### config.mk
export PLATFORM = asap7
export DESIGN_NAME = cornet_bus_seq
export DESIGN_NICKNAME = d
export VERILOG_FILES = /design/src/rtl/cornet_bus_pkg.sv /design/src/rtl/cornet_rr_arbiter.sv /design/src/rtl/cornet_bus_seq.sv
export SDC_FILE = /design/constraint.sdc
export NUM_CORES = 1
export LEC_CHECK = 0
export BUFFER_PORTS_ARGS = -buffer_cell BUFx4_ASAP7_75t_R
export CORE_MARGIN = 1.2
export CORE_UTILIZATION = 51
export CORNER = BC
export CTS_BUF_LIST = BUFx4_ASAP7_75t_R BUFx8_ASAP7_75t_R BUFx16f_ASAP7_75t_R
export DETAILED_ROUTE_END_ITERATION = 10
export PLACE_DENSITY = 0.83
export SLEW_MARGIN = 40
export SYNTH_ARGS = -nofsm -noshare
export SYNTH_HDL_FRONTEND = slang
export SYNTH_HIERARCHICAL = 1
export SYNTH_MINIMUM_KEEP_SIZE = 0
export SYNTH_SLANG_ARGS = --single-unit
### constraint.sdc
# times in ps, capacitances in fF
create_clock -name clk -period 365 [get_ports clk]
set_clock_uncertainty 10 [all_clocks]
set_input_delay 91.25 -clock clk [delete_from_list [all_inputs] [get_ports clk]]
set_output_delay 91.25 -clock clk [all_outputs]
set_load 1 [all_outputs]
### src/rtl/cornet_bus_pkg.sv
// Shared types, limits and helpers for the Cornet multi-channel bus sequencer.
// Contents: sequencer state enum, parameter limits, clog2 helper (minimum 1).
// Used by cornet_bus_seq and cornet_rr_arbiter through a wildcard import.
package cornet_bus_pkg;

   localparam int MAX_BYTES_LIMIT = 4;
   localparam int NUM_CH_LIMIT    = 8;

   typedef enum logic [1:0] {
      IDLE  = 2'd0,
      READ  = 2'd1,
      WRITE = 2'd2,
      DONE  = 2'd3
   } state_t;

   // Index/length field width; never narrower than one bit.
   function automatic int clog2_min1(input int value);
      return (value <= 2) ? 1 : $clog2(value);
   endfunction

endpackage

### src/rtl/cornet_rr_arbiter.sv
// Combinational round-robin arbiter: picks the first requester at or after ptr.
// Ports: req (per-channel request), ptr (search start), grant (index), valid.
// No state; the caller owns and advances ptr.
module cornet_rr_arbiter
   import cornet_bus_pkg::*;
#(
   parameter int NUM_CH = 2,
   parameter int IDX_W  = clog2_min1(NUM_CH)
) (
   input  logic [NUM_CH-1:0] req,
   input  logic [IDX_W-1:0]  ptr,
   output logic [IDX_W-1:0]  grant,
   output logic              valid
);

   logic [IDX_W-1:0] idx;

   // Scan from the farthest candidate back to ptr so the nearest one wins.
   always_comb begin
      grant = '0;
      valid = 1'b0;
      idx   = '0;
      for (int i = NUM_CH - 1; i >= 0; i--) begin
         idx = IDX_W'((int'(ptr) + i) % NUM_CH);
         if (req[idx]) begin
            grant = idx;
            valid = 1'b1;
         end
      end
   end

endmodule

### src/rtl/cornet_bus_seq.sv
// Multi-channel bus sequencer: round-robin grant, serialises little-endian
// transactions onto an 8-bit bus. Ports: ch_* requester side (req/we/len/addr/
// wdata in, ack/rdata out); bus side bus_addr, rd_req/rd_ack/rd_data, wr_data/
// wr_enable. All outputs registered. Macro CORNET_BUS_WRITE_EN enables writes;
// without it every transaction is a read and the write outputs are tied 0.
module cornet_bus_seq
   import cornet_bus_pkg::*;
#(
   parameter int NUM_CH    = 2,
   parameter int ADDR_W    = 16,
   parameter int MAX_BYTES = 2,
   parameter int LEN_W     = clog2_min1(MAX_BYTES)
) (
   input  logic                          clk,
   input  logic                          reset_n,
   input  logic [NUM_CH-1:0]             ch_req,
   input  logic [NUM_CH-1:0]             ch_we,
   input  logic [NUM_CH*LEN_W-1:0]       ch_len,
   input  logic [NUM_CH*ADDR_W-1:0]      ch_addr,
   input  logic [NUM_CH*8*MAX_BYTES-1:0] ch_wdata,
   output logic [NUM_CH-1:0]             ch_ack,
   output logic [8*MAX_BYTES-1:0]        ch_rdata,
   output logic [ADDR_W-1:0]             bus_addr,
   output logic                          rd_req,
   input  logic                          rd_ack,
   input  logic [7:0]                    rd_data,
   output logic [7:0]                    wr_data,
   output logic                          wr_enable
);

   localparam int IDX_W = clog2_min1(NUM_CH);
   localparam int CNT_W = LEN_W + 1;   // write counter runs one past len
   localparam int DAT_W = 8 * MAX_BYTES;

   state_t            state, state_nx;
   logic [IDX_W-1:0]  rr_ptr, gnt_idx, id;
   logic              gnt_vld;
   logic [ADDR_W-1:0] base, sel_addr;
   logic [LEN_W-1:0]  len, sel_len, raw_len;
   logic              sel_we;
   logic [CNT_W-1:0]  cnt, cnt_inc;
   logic [DAT_W-1:0]  shadow, rd_merged;
   logic              last_rd;

   cornet_rr_arbiter #(.NUM_CH(NUM_CH), .IDX_W(IDX_W)) u_arb (
      .req   (ch_req),
      .ptr   (rr_ptr),
      .grant (gnt_idx),
      .valid (gnt_vld)
   );

   assign raw_len  = ch_len[gnt_idx*LEN_W +: LEN_W];
   assign sel_len  = (int'(raw_len) > MAX_BYTES - 1) ? LEN_W'(MAX_BYTES - 1) : raw_len;
   assign sel_addr = ch_addr[gnt_idx*ADDR_W +: ADDR_W];
   assign cnt_inc  = cnt + CNT_W'(1);
   assign last_rd  = rd_ack && (cnt == CNT_W'(len));

`ifdef CORNET_BUS_WRITE_EN
   logic [DAT_W-1:0] wbuf, sel_wdata;
   assign sel_we    = ch_we[gnt_idx];
   assign sel_wdata = ch_wdata[gnt_idx*DAT_W +: DAT_W];
`else
   logic unused_wr;
   assign unused_wr = &{1'b0, ch_we, ch_wdata};
   assign sel_we    = 1'b0;
   assign wr_enable = 1'b0;
   assign wr_data   = 8'h00;
`endif

   // Result as it will look once the current byte lands, bytes above len zeroed.
   always_comb begin
      rd_merged = shadow;
      rd_merged[cnt[LEN_W-1:0]*8 +: 8] = rd_data;
      for (int b = 0; b < MAX_BYTES; b++) begin
         if (b > int'(len)) rd_merged[b*8 +: 8] = 8'h00;
      end
   end

   always_ff @(posedge clk or negedge reset_n) begin
      if (!reset_n) state <= IDLE;
      else          state <= state_nx;
   end

   always_comb begin
      state_nx = state;
      case (state)
         IDLE:  if (gnt_vld) state_nx = sel_we ? WRITE : READ;
         READ:  if (last_rd) state_nx = DONE;
`ifdef CORNET_BUS_WRITE_EN
         WRITE: if (cnt > CNT_W'(len)) state_nx = DONE;
`endif
         DONE:  state_nx = IDLE;
         default: state_nx = IDLE;
      endcase
   end

   always_ff @(posedge clk or negedge reset_n) begin
      if (!reset_n) begin
         rr_ptr    <= '0;
         id        <= '0;
         base      <= '0;
         len       <= '0;
         cnt       <= '0;
         shadow    <= '0;
         ch_ack    <= '0;
         ch_rdata  <= '0;
         bus_addr  <= '0;
         rd_req    <= 1'b0;
`ifdef CORNET_BUS_WRITE_EN
         wbuf      <= '0;
         wr_enable <= 1'b0;
         wr_data   <= 8'h00;
`endif
      end else begin
         ch_ack <= '0;
         case (state)
            IDLE: if (gnt_vld) begin
               id       <= gnt_idx;
               rr_ptr   <= (gnt_idx == IDX_W'(NUM_CH - 1)) ? '0 : gnt_idx + IDX_W'(1);
               base     <= sel_addr;
               len      <= sel_len;
               bus_addr <= sel_addr;
               cnt      <= '0;
`ifdef CORNET_BUS_WRITE_EN
               if (sel_we) begin
                  // First strobe goes out with the grant itself.
                  wbuf      <= sel_wdata;
                  wr_enable <= 1'b1;
                  wr_data   <= sel_wdata[7:0];
                  cnt       <= CNT_W'(1);
               end else
`endif
               rd_req <= 1'b1;
            end
            READ: if (rd_ack) begin
               shadow[cnt[LEN_W-1:0]*8 +: 8] <= rd_data;
               if (last_rd) begin
                  rd_req   <= 1'b0;
                  ch_rdata <= rd_merged;
                  ch_ack   <= NUM_CH'(1) << id;
               end else begin
                  cnt      <= cnt_inc;
                  bus_addr <= base + ADDR_W'(cnt_inc);
               end
            end
`ifdef CORNET_BUS_WRITE_EN
            WRITE: begin
               if (cnt > CNT_W'(len)) begin
                  wr_enable <= 1'b0;
                  ch_ack    <= NUM_CH'(1) << id;
               end else begin
                  wr_data  <= wbuf[cnt[LEN_W-1:0]*8 +: 8];
                  bus_addr <= base + ADDR_W'(cnt);
                  cnt      <= cnt_inc;
               end
            end
`endif
            default: ;
         endcase
      end
   end

endmodule

Yosys cells after proc, flatten, opt, wreduce, memory -nomap -nowiden
Cells that the tools add are included.

operators by class
  $add $sub $neg = 5
  div/mod/pow operators = 0
  bitwise operators = 0
  shift-type cells = 5
  multiplexer cells = 29
  reductions and logical operators = 9
  $mul = 0
  equality and inequality tests = 6
  $lt $le $gt $ge = 3

operators with widths
  operator                 number
  $mux 16                  3
  $neg 4->34               1
  $shift 8x34->16 const A  1
  $shiftx 8x34->16         1
  $pmux 16 s2              1
  $shiftx 32x6->16         1
  $add 16x2->16            1
  $bwmux 16                1
  $mux 2                   8
  $mux 1                   12
  $mux 8                   1
  $ne 2x2->1 const B       4
  $pmux 2 s2               2
  $reduce_and 4->1         2
  $reduce_and 2->1         3
  $lt 1x2->1 const B       2
  $reduce_and 3->1         1
  $add 1x1->1 const B      2
  $add 2x1->2 const B      1
  $eq 2x1->1               1
  $eq 2x1->1 const B       1
  $logic_not 2->1          1
  $pmux 1 s2               1
  $reduce_bool 2->1        1
  other kinds (4)          4

storage, ports and cells
  RAM bits = 0
  memories = 0
  ROM bits = 0
  input bits = 81
  output and inout port bits = 44
  latch bits = 0
  register bits = 74

Longest topological paths before layout
Gate-level depths: netlist (run 1).

  word-level depth = 8
  depth in mapped cells = 11
  gate-level depth less buffers = 8

By module
Netlist (run 1), hierarchy kept.

by module, submodules not included
  module             times used  cells an instance  area each (um2)  sequential area each (um2)
  cornet_bus_seq     1           407                58.918           28.052
  cornet_rr_arbiter  1           3                  0.248            0.000

Worst setup path after synthesis (run 1)
Ideal clock, no wire load.

  path kind = flip-flop to flip-flop
  from = register cnt[0]
  to = register bus_addr[14]
  cell stages (with the launch flop) = 12
  path buffers = 3
  path slack = 60.0 ps
  library setup time = 15.5 ps
  clock period less this slack = 305.0 ps
  arrival time = 279.4 ps
  data required time = 339.5 ps
  path through = DFFASRHQNx1 -> BUFx4f -> INVx1 -> BUFx2 -> OR2x2 -> FAx1 -> INVx1 -> OR4x1 -> BUFx3 -> OR5x1 -> XNOR2x1 -> AOI221x1

between the ends
  cells in the longest elaborated chain, start to end = 5
  elaborated cells on any way between the ends = 9
  classes of those cells = 2 x add/sub; 2 x eq/ne; 3 x mux; 2 x reduce/logical

ends and longest elaborated chain
  item                    RTL line               text
  from (decl)             cornet_bus_seq.sv:41   logic [CNT_W-1:0] cnt, cnt_inc;
  from (signal assigned)  cornet_bus_seq.sv:142  cnt <= cnt_inc;
  $add 2x1->2             cornet_bus_seq.sv:55   assign cnt_inc = cnt + CNT_W'(1);
  $add 16x2->16           cornet_bus_seq.sv:143  bus_addr <= base + ADDR_W'(cnt_inc);
  $mux 16                 cornet_bus_seq.sv:137  if (last_rd) begin
  $mux 16                 cornet_bus_seq.sv:135  READ: if (rd_ack) begin
  $pmux 16 s2             cornet_bus_seq.sv:116  case (state)
  to (signal assigned)    cornet_bus_seq.sv:122  bus_addr <= sel_addr;
  to (signal assigned)    cornet_bus_seq.sv:143
  to (decl)               cornet_bus_seq.sv:23   output logic [ADDR_W-1:0] bus_addr,

Several ways; a longest one is shown, not always the timed one. The select of a mux whose other input is x is not followed.
A chain may end at the register's enable or synchronous reset.

Worst setup path in the final report (run 1)
  from = register cnt[0]
  to = register ch_rdata[3]

between the ends
  cells in the longest elaborated chain, start to end = 3
  elaborated cells on any way between the ends = 7
  classes of those cells = 1 x add/sub; 1 x eq/ne; 2 x shift; 1 x mux; 2 x reduce/logical

ends and longest elaborated chain
  item                                                  RTL line                                    text
  $neg 4->34 / $eq 2x1->1 (equally long branches)       cornet_bus_seq.sv:73, cornet_bus_seq.sv:56
  $shiftx 8x34->16 (tied with other cells)              cornet_bus_seq.sv:73                        rd_merged[cnt[LEN_W-1:0]*8 +: 8] = rd_data;
  $bwmux 16 / $reduce_and 3->1 (equally long branches)  -
  to (signal assigned)                                  cornet_bus_seq.sv:139                       ch_rdata <= rd_merged;
  to (decl)                                             cornet_bus_seq.sv:22                        output logic [8*MAX_BYTES-1:0] ch_rdata,

Several ways; a longest one is shown, not always the timed one.

==> impl_metrics.env, run 1 <==
export IMPL_startpoint_type="flip-flop"
export IMPL_cp_data_required_time_ps=388
export IMPL_die_h_um=13.2
export IMPL_yosysUniqueCellTypes=35
export IMPL_cts_root_buf="BUFx4"
export IMPL_hold_start="ch_rdata[11]"
export IMPL_p_leak_uw=0.0371
export IMPL_rows=39
export IMPL_synthToLayoutAreaGrowth_pct=23.6
export IMPL_postCtsSetupBuffers=0
export IMPL_max_cap_viol_count=0
export IMPL_finalHoldViolCount=0
export IMPL_grt_util_all_layers_pct=8.21
export IMPL_path_clk_slew_ps=18
export IMPL_dpl_cell_area_sq_um=71.2
export IMPL_synth_seq_cells=74
export IMPL_drtAntennaViolNets=0
export IMPL_die_area_sq_um=173
export IMPL_r2r_start="cnt[0]"
export IMPL_insertion_delay_ps=47
export IMPL_cts_hold_buf=0
export IMPL_finalWirelength_mm=1.15
export IMPL_max_clock_path_buffers=2
export IMPL_clock_sinks=74
export IMPL_cts_resized=0
export IMPL_vias=4126
export IMPL_post_route_util_pct=64.9
export IMPL_post_route_min_period_ps=329
export IMPL_grt_max_degree=75
export IMPL_slew_violations=0
export IMPL_first_pass_iters=4
export IMPL_whs_ps=27.9
export IMPL_cp_startpoint="cnt[0]"
export IMPL_grt_pass1_vias=4042
export IMPL_seq_area_frac_synth_pct=47.4
export IMPL_tns_ps=0
export IMPL_setup_viol=0
export IMPL_drive_gt1_share_pct=35.6
export IMPL_die_w_um=13.2
export IMPL_outcome="finished, final reports clean"
export IMPL_drt_initial_drc_count=152
export IMPL_min_period_over_period_pct=90.1
export IMPL_power_density_nw_per_um2=25500
export IMPL_place_congestion=0.521
export IMPL_worst_pin_slew_ps=144
export IMPL_wl_m3_um=580
export IMPL_cts_tree="built"
export IMPL_power_uw=1860
export IMPL_crit_fanout=20
export IMPL_ys_flop_type="DFFASRHQNx1"
export IMPL_critPathKind="flip-flop to flip-flop"
export IMPL_design_core_area_sq_um=113
export IMPL_wl_m2_um=400
export IMPL_numPortBuffers=81
export IMPL_ios=125
export IMPL_place_hpwl_um=851
export IMPL_fin_area_sq_um=73.1
export IMPL_grt_pass1_wl_mm=1.90
export IMPL_cts_max_level=3
export IMPL_min_path_type="flip-flop to flip-flop"
export IMPL_max_slew_margin_pct=55.1
export IMPL_overflow=0
export IMPL_async_flop_share_pct=100
export IMPL_yosys_warnings=33
export IMPL_end_kind="flip-flop"
export IMPL_fmax_ghz=3.04
export IMPL_synth_area_sq_um=59.2
export IMPL_drc=0
export IMPL_synthCells=410
export IMPL_peakVddDrop_v=0.00840
export IMPL_viasPerCell=6.45
export IMPL_regToRegSetupSlack_ps=36
export IMPL_n_antenna_cell=0
export IMPL_top_layer="M5"
export IMPL_cts_buffers=9
export IMPL_initial_core_util_pct=52.6
export IMPL_syn_area_per_cell_sq_um=0.144
export IMPL_m4WireLength_um=119
export IMPL_wl_per_cell_um=1.80
export IMPL_rsz0062_at_grt="false"
export IMPL_nets=639
export IMPL_crit_arrival_ps=352
## worst max-delay path, cell delays in order (launching register included)
cell and delay, ps:
DFFASRHQNx1 55, BUFx3 34, XOR2x2 33, OR4x1 47, INVx1 66, OA211x2 53
AOI21x1 10
## power by group
| group | internal [uW] | switching [uW] |
|---|---|---|
| logic | 519 | 438 |
| registers | 536 | 141 |
| clock network | 127 | 102 |
## path summary, 6_finish.rpt
check                      cells after the start           end
max                                            6   ch_rdata[3]
min                                            1  ch_rdata[11]
max reg2reg                                    6   ch_rdata[3]
min reg2reg                                    1  ch_rdata[11]
max in group asynchronous                      1  bus_addr[15]
min in group asynchronous                      1   ch_rdata[0]
## through the flow
stage / worst slack (ps) / cells
after floorplan: 60.0 / 491
after global placement: 44.2 / 624
after detailed placement: 40.5 / 624
after CTS: 39.9 / 640
after global routing: 27.1 / 640
final: 36.0 / 640
## kinds of logic after synthesis
kind of cell	count (synthesis)	share of synthesized area, %
other	2	0.148
XOR/XNOR	13	3.55
buffers and inverters	83	8.13
AND/OR/NAND/NOR	115	17.3
flip-flops	74	47.4
AO/OA/AOI/OAI	122	23.1
adder cells (fa/ha/maj)	1	0.345
## metal layers
metal	GRT usage, %	vias up
M2	17.4	2254
M4	3.24	56
M5	2.85	0
M6	0	0
M3	16.7	264
M1	-	1552
M7	0	-
## placed cells by master (no fill, tap or decap), drive strengths merged
cell type | netlist | layout
TIELO | 1 | 9
AND3 | 6 | 6
OA211 | 20 | 20
OA21 | 38 | 38
BUF | 31 | 101
AOI22 | 1 | 1
AO22 | 1 | 1
NAND2 | 56 | 56
OAI21 | 13 | 13
AND4 | 1 | 1
XOR2 | 4 | 4
AOI211 | 1 | 1
INV | 52 | 53
DFFASRHQN | 74 | 74
XNOR2 | 9 | 9
NOR2 | 4 | 4
OA22 | 1 | 1
AND2 | 16 | 16
FA | 1 | 1
OR2 | 9 | 9
OR4 | 4 | 4
OR3 | 16 | 16
AOI221 | 5 | 5
AO32 | 1 | 1
NAND3 | 1 | 1
OR5 | 2 | 2
AO21 | 21 | 21
TIEHI | 1 | 74
AOI21 | 20 | 20
## cell usage after synthesis, types with 4 or more instances
cell type    count  area share, %
DFFASRHQNx1     74             47
OA21x2          38            6.6
OAI21x1         13            2.6
INVx1           51            3.8
XNOR2x2          8            2.2
NAND2x1         56            8.3
BUFx3            5           0.74
OR2x2            9            1.3
OR4x1            4           0.69
NOR2x1           4           0.59
OR3x1           16            2.4
AOI221x1         5            1.7
AND3x1           6           0.89
AND2x2          16            2.4
BUFx2           23            2.8
OA211x2         20            3.9
AOI21x1         20            3.9
XOR2x2           4            1.1
AO21x1          20            3.0
## layout make-up
type	instances	area [sq um]
tie cells	83	3.63
well taps	78	2.27
multi-input cells	251	26.2
repair buffers	86	8.70
clock buffers	15	1.90
inverters	52	2.29
flip-flops and latches	74	28.1
clock inverters	1	0.0583
fillers	600	39.5
## flip-flops by register name, summed over array words and instances, names as in the netlist
name and cells:
bus_addr 16, ch_ack 2, id 1, base 16
rd_req 1, len 1, cnt 2, state 2
ch_rdata 16, shadow 16, rr_ptr 1
(Power assumes the default switching activity.)
==> run 2, diff against run 1 <==
--- a/config.mk
+++ b/config.mk
@@ -5,11 +5,12 @@
 export SDC_FILE = /design/constraint.sdc
 export NUM_CORES = 1
 export LEC_CHECK = 0
+export ABC_CLOCK_PERIOD_IN_PS = 365
 export BUFFER_PORTS_ARGS = -buffer_cell BUFx4_ASAP7_75t_R
 export CORE_MARGIN = 1.2
 export CORE_UTILIZATION = 51
 export CORNER = BC
-export CTS_BUF_LIST = BUFx4_ASAP7_75t_R BUFx8_ASAP7_75t_R BUFx16f_ASAP7_75t_R
+export CTS_BUF_LIST = BUFx8_ASAP7_75t_R
 export DETAILED_ROUTE_END_ITERATION = 10
 export PLACE_DENSITY = 0.83
 export SLEW_MARGIN = 40
==> run 2 against run 1 <==
Effect of this change:
- clock power up 22%
- flip-flop and latch count unchanged
- critical path depth unchanged
- hold slack better by 0.13 ps
- via count about the same
- critical endpoint unchanged
==> impl_metrics.env, run 2 (synthesized netlist as in run 1, its figures left out) <==
export IMPL_fin_area_sq_um=73.7
export IMPL_cts_buffers=9
export IMPL_fmax_ghz=3.03
export IMPL_slew_violations=0
export IMPL_cts_tree="built"
export IMPL_synthToLayoutAreaGrowth_pct=24.6
export IMPL_crit_fanout=20
export IMPL_finalWirelength_mm=1.16
export IMPL_grt_util_all_layers_pct=8.27
export IMPL_cts_max_level=3
export IMPL_grt_max_degree=75
export IMPL_min_path_type="flip-flop to flip-flop"
export IMPL_grt_pass1_wl_mm=1.91
export IMPL_drtAntennaViolNets=0
export IMPL_die_h_um=13.2
export IMPL_max_cap_viol_count=0
export IMPL_drt_initial_drc_count=125
export IMPL_p_leak_uw=0.0377
export IMPL_outcome="finished, final reports clean"
export IMPL_crit_arrival_ps=345
export IMPL_overflow=0
export IMPL_nets=639
export IMPL_viasPerCell=6.45
export IMPL_top_layer="M5"
export IMPL_place_hpwl_um=851
export IMPL_cts_hold_buf=0
export IMPL_post_route_min_period_ps=330
export IMPL_critPathKind="flip-flop to flip-flop"
export IMPL_design_core_area_sq_um=113
export IMPL_tns_ps=0
export IMPL_layout_commonest_cell="BUFx4"
export IMPL_setup_viol=0
export IMPL_insertion_delay_ps=40
export IMPL_pre_cts_slack_ps=40.5
export IMPL_cts_root_buf="BUFx8"
export IMPL_worst_slack_ps=35.1
export IMPL_place_congestion=0.521
export IMPL_min_period_over_period_pct=90.4
export IMPL_startpoint_type="flip-flop"
export IMPL_end_kind="flip-flop"
export IMPL_path_cells="BUFx3 > XOR2x2 > OR4x1 > INVx1 > OA211x2 > AOI21x1"
export IMPL_rows=39
export IMPL_finalHoldViolCount=0
export IMPL_die_w_um=13.2
export IMPL_crit_path_max_incr_delay_ps=67
export IMPL_die_area_sq_um=173
export IMPL_wl_m2_um=409
export IMPL_postCtsSetupBuffers=0
export IMPL_initial_core_util_pct=52.6
export IMPL_numPortBuffers=81
export IMPL_slowest_stage="INVx1"
export IMPL_max_slew_margin_pct=54.1
export IMPL_n_antenna_cell=0
export IMPL_wl_per_cell_um=1.81
export IMPL_dpl_cell_area_sq_um=71.2
export IMPL_first_pass_iters=3
export IMPL_peakVddDrop_v=0.00882
export IMPL_grt_pass1_vias=4041
export IMPL_post_route_util_pct=65.5
export IMPL_max_clock_path_buffers=2
export IMPL_ios=125
export IMPL_power_density_nw_per_um2=26000
export IMPL_rsz0062_at_grt="false"
export IMPL_clock_sinks=74
export IMPL_drc=0
export IMPL_wl_m3_um=584
export IMPL_cts_resized=0
export IMPL_drive_gt1_share_pct=35.4
export IMPL_final_cell_mix="BUFx4 (81), DFFASRHQNx1 (74), TIEHIx1 (74)"
export IMPL_worst_pin_slew_ps=147
export IMPL_cp_data_required_time_ps=381
export IMPL_vias=4125
export IMPL_path_clk_slew_ps=12
export IMPL_m4WireLength_um=114
run 2: cell types whose count changed in the layout (fill, tap and decap cells not counted), sizes merged:
cell  change
BUF       -1
INV       +1
run 2: metal layers:
metal  GRT usage [%]  up-vias
M7                 0        -
M5              3.06        0
M4              3.24       56
M3              16.7      250
M2              17.5     2267
M1                 -     1552
M6                 0        0
run 2: path summary, 6_finish.rpt:
kind	slack, ps	from	endpoint	cells past startpoint
worst max-delay path	35	cnt[0]	ch_rdata[3]	6
worst min-delay path	28	ch_rdata[11]	ch_rdata[11]	1
worst max register to register	35	cnt[0]	ch_rdata[3]	6
worst min register to register	28	ch_rdata[11]	ch_rdata[11]	1
max in group asynchronous	245	reset_n	bus_addr[15]	1
min in group asynchronous	65	reset_n	ch_rdata[0]	1
run 2: report_power, final:
part / switching [uW] / total, uW / internal [uW]
sequential: 141 / 679 / 538
clock: 107 / 280 / 174
combinational: 439 / 958 / 519
total: 686 / 1920 / 1230
run 2: per-stage QoR:
stage | hold WS, ps | std cells | power, uW
global placement | 28.0 | 624 | 1620
global route | 29.4 | 640 | 1980
finish | 28.0 | 640 | 1920
detailed placement | 28.1 | 624 | 1640
floorplan | 26.9 | 491 | 1440
CTS | 28.4 | 640 | 1920
run 2: layout make-up:
| class | instances | area [sq um] |
|---|---|---|
| clock inverters | 2 | 0.102 |
| multi-input cells | 251 | 26.2 |
| fillers | 597 | 38.9 |
| inverters | 52 | 2.29 |
| repair buffers | 86 | 8.70 |
| tie cells | 83 | 3.63 |
| well taps | 78 | 2.27 |
| flip-flops and latches | 74 | 28.1 |
| clock buffers | 14 | 2.45 |
run 2: worst max-delay path: cells and delay by family (launching register included):
family | cells | cell delay, ps
xor+xnor | 1 | 33
buf+inv | 2 | 101
compound gates | 2 | 63
flops | 1 | 54
simple gates | 1 | 48
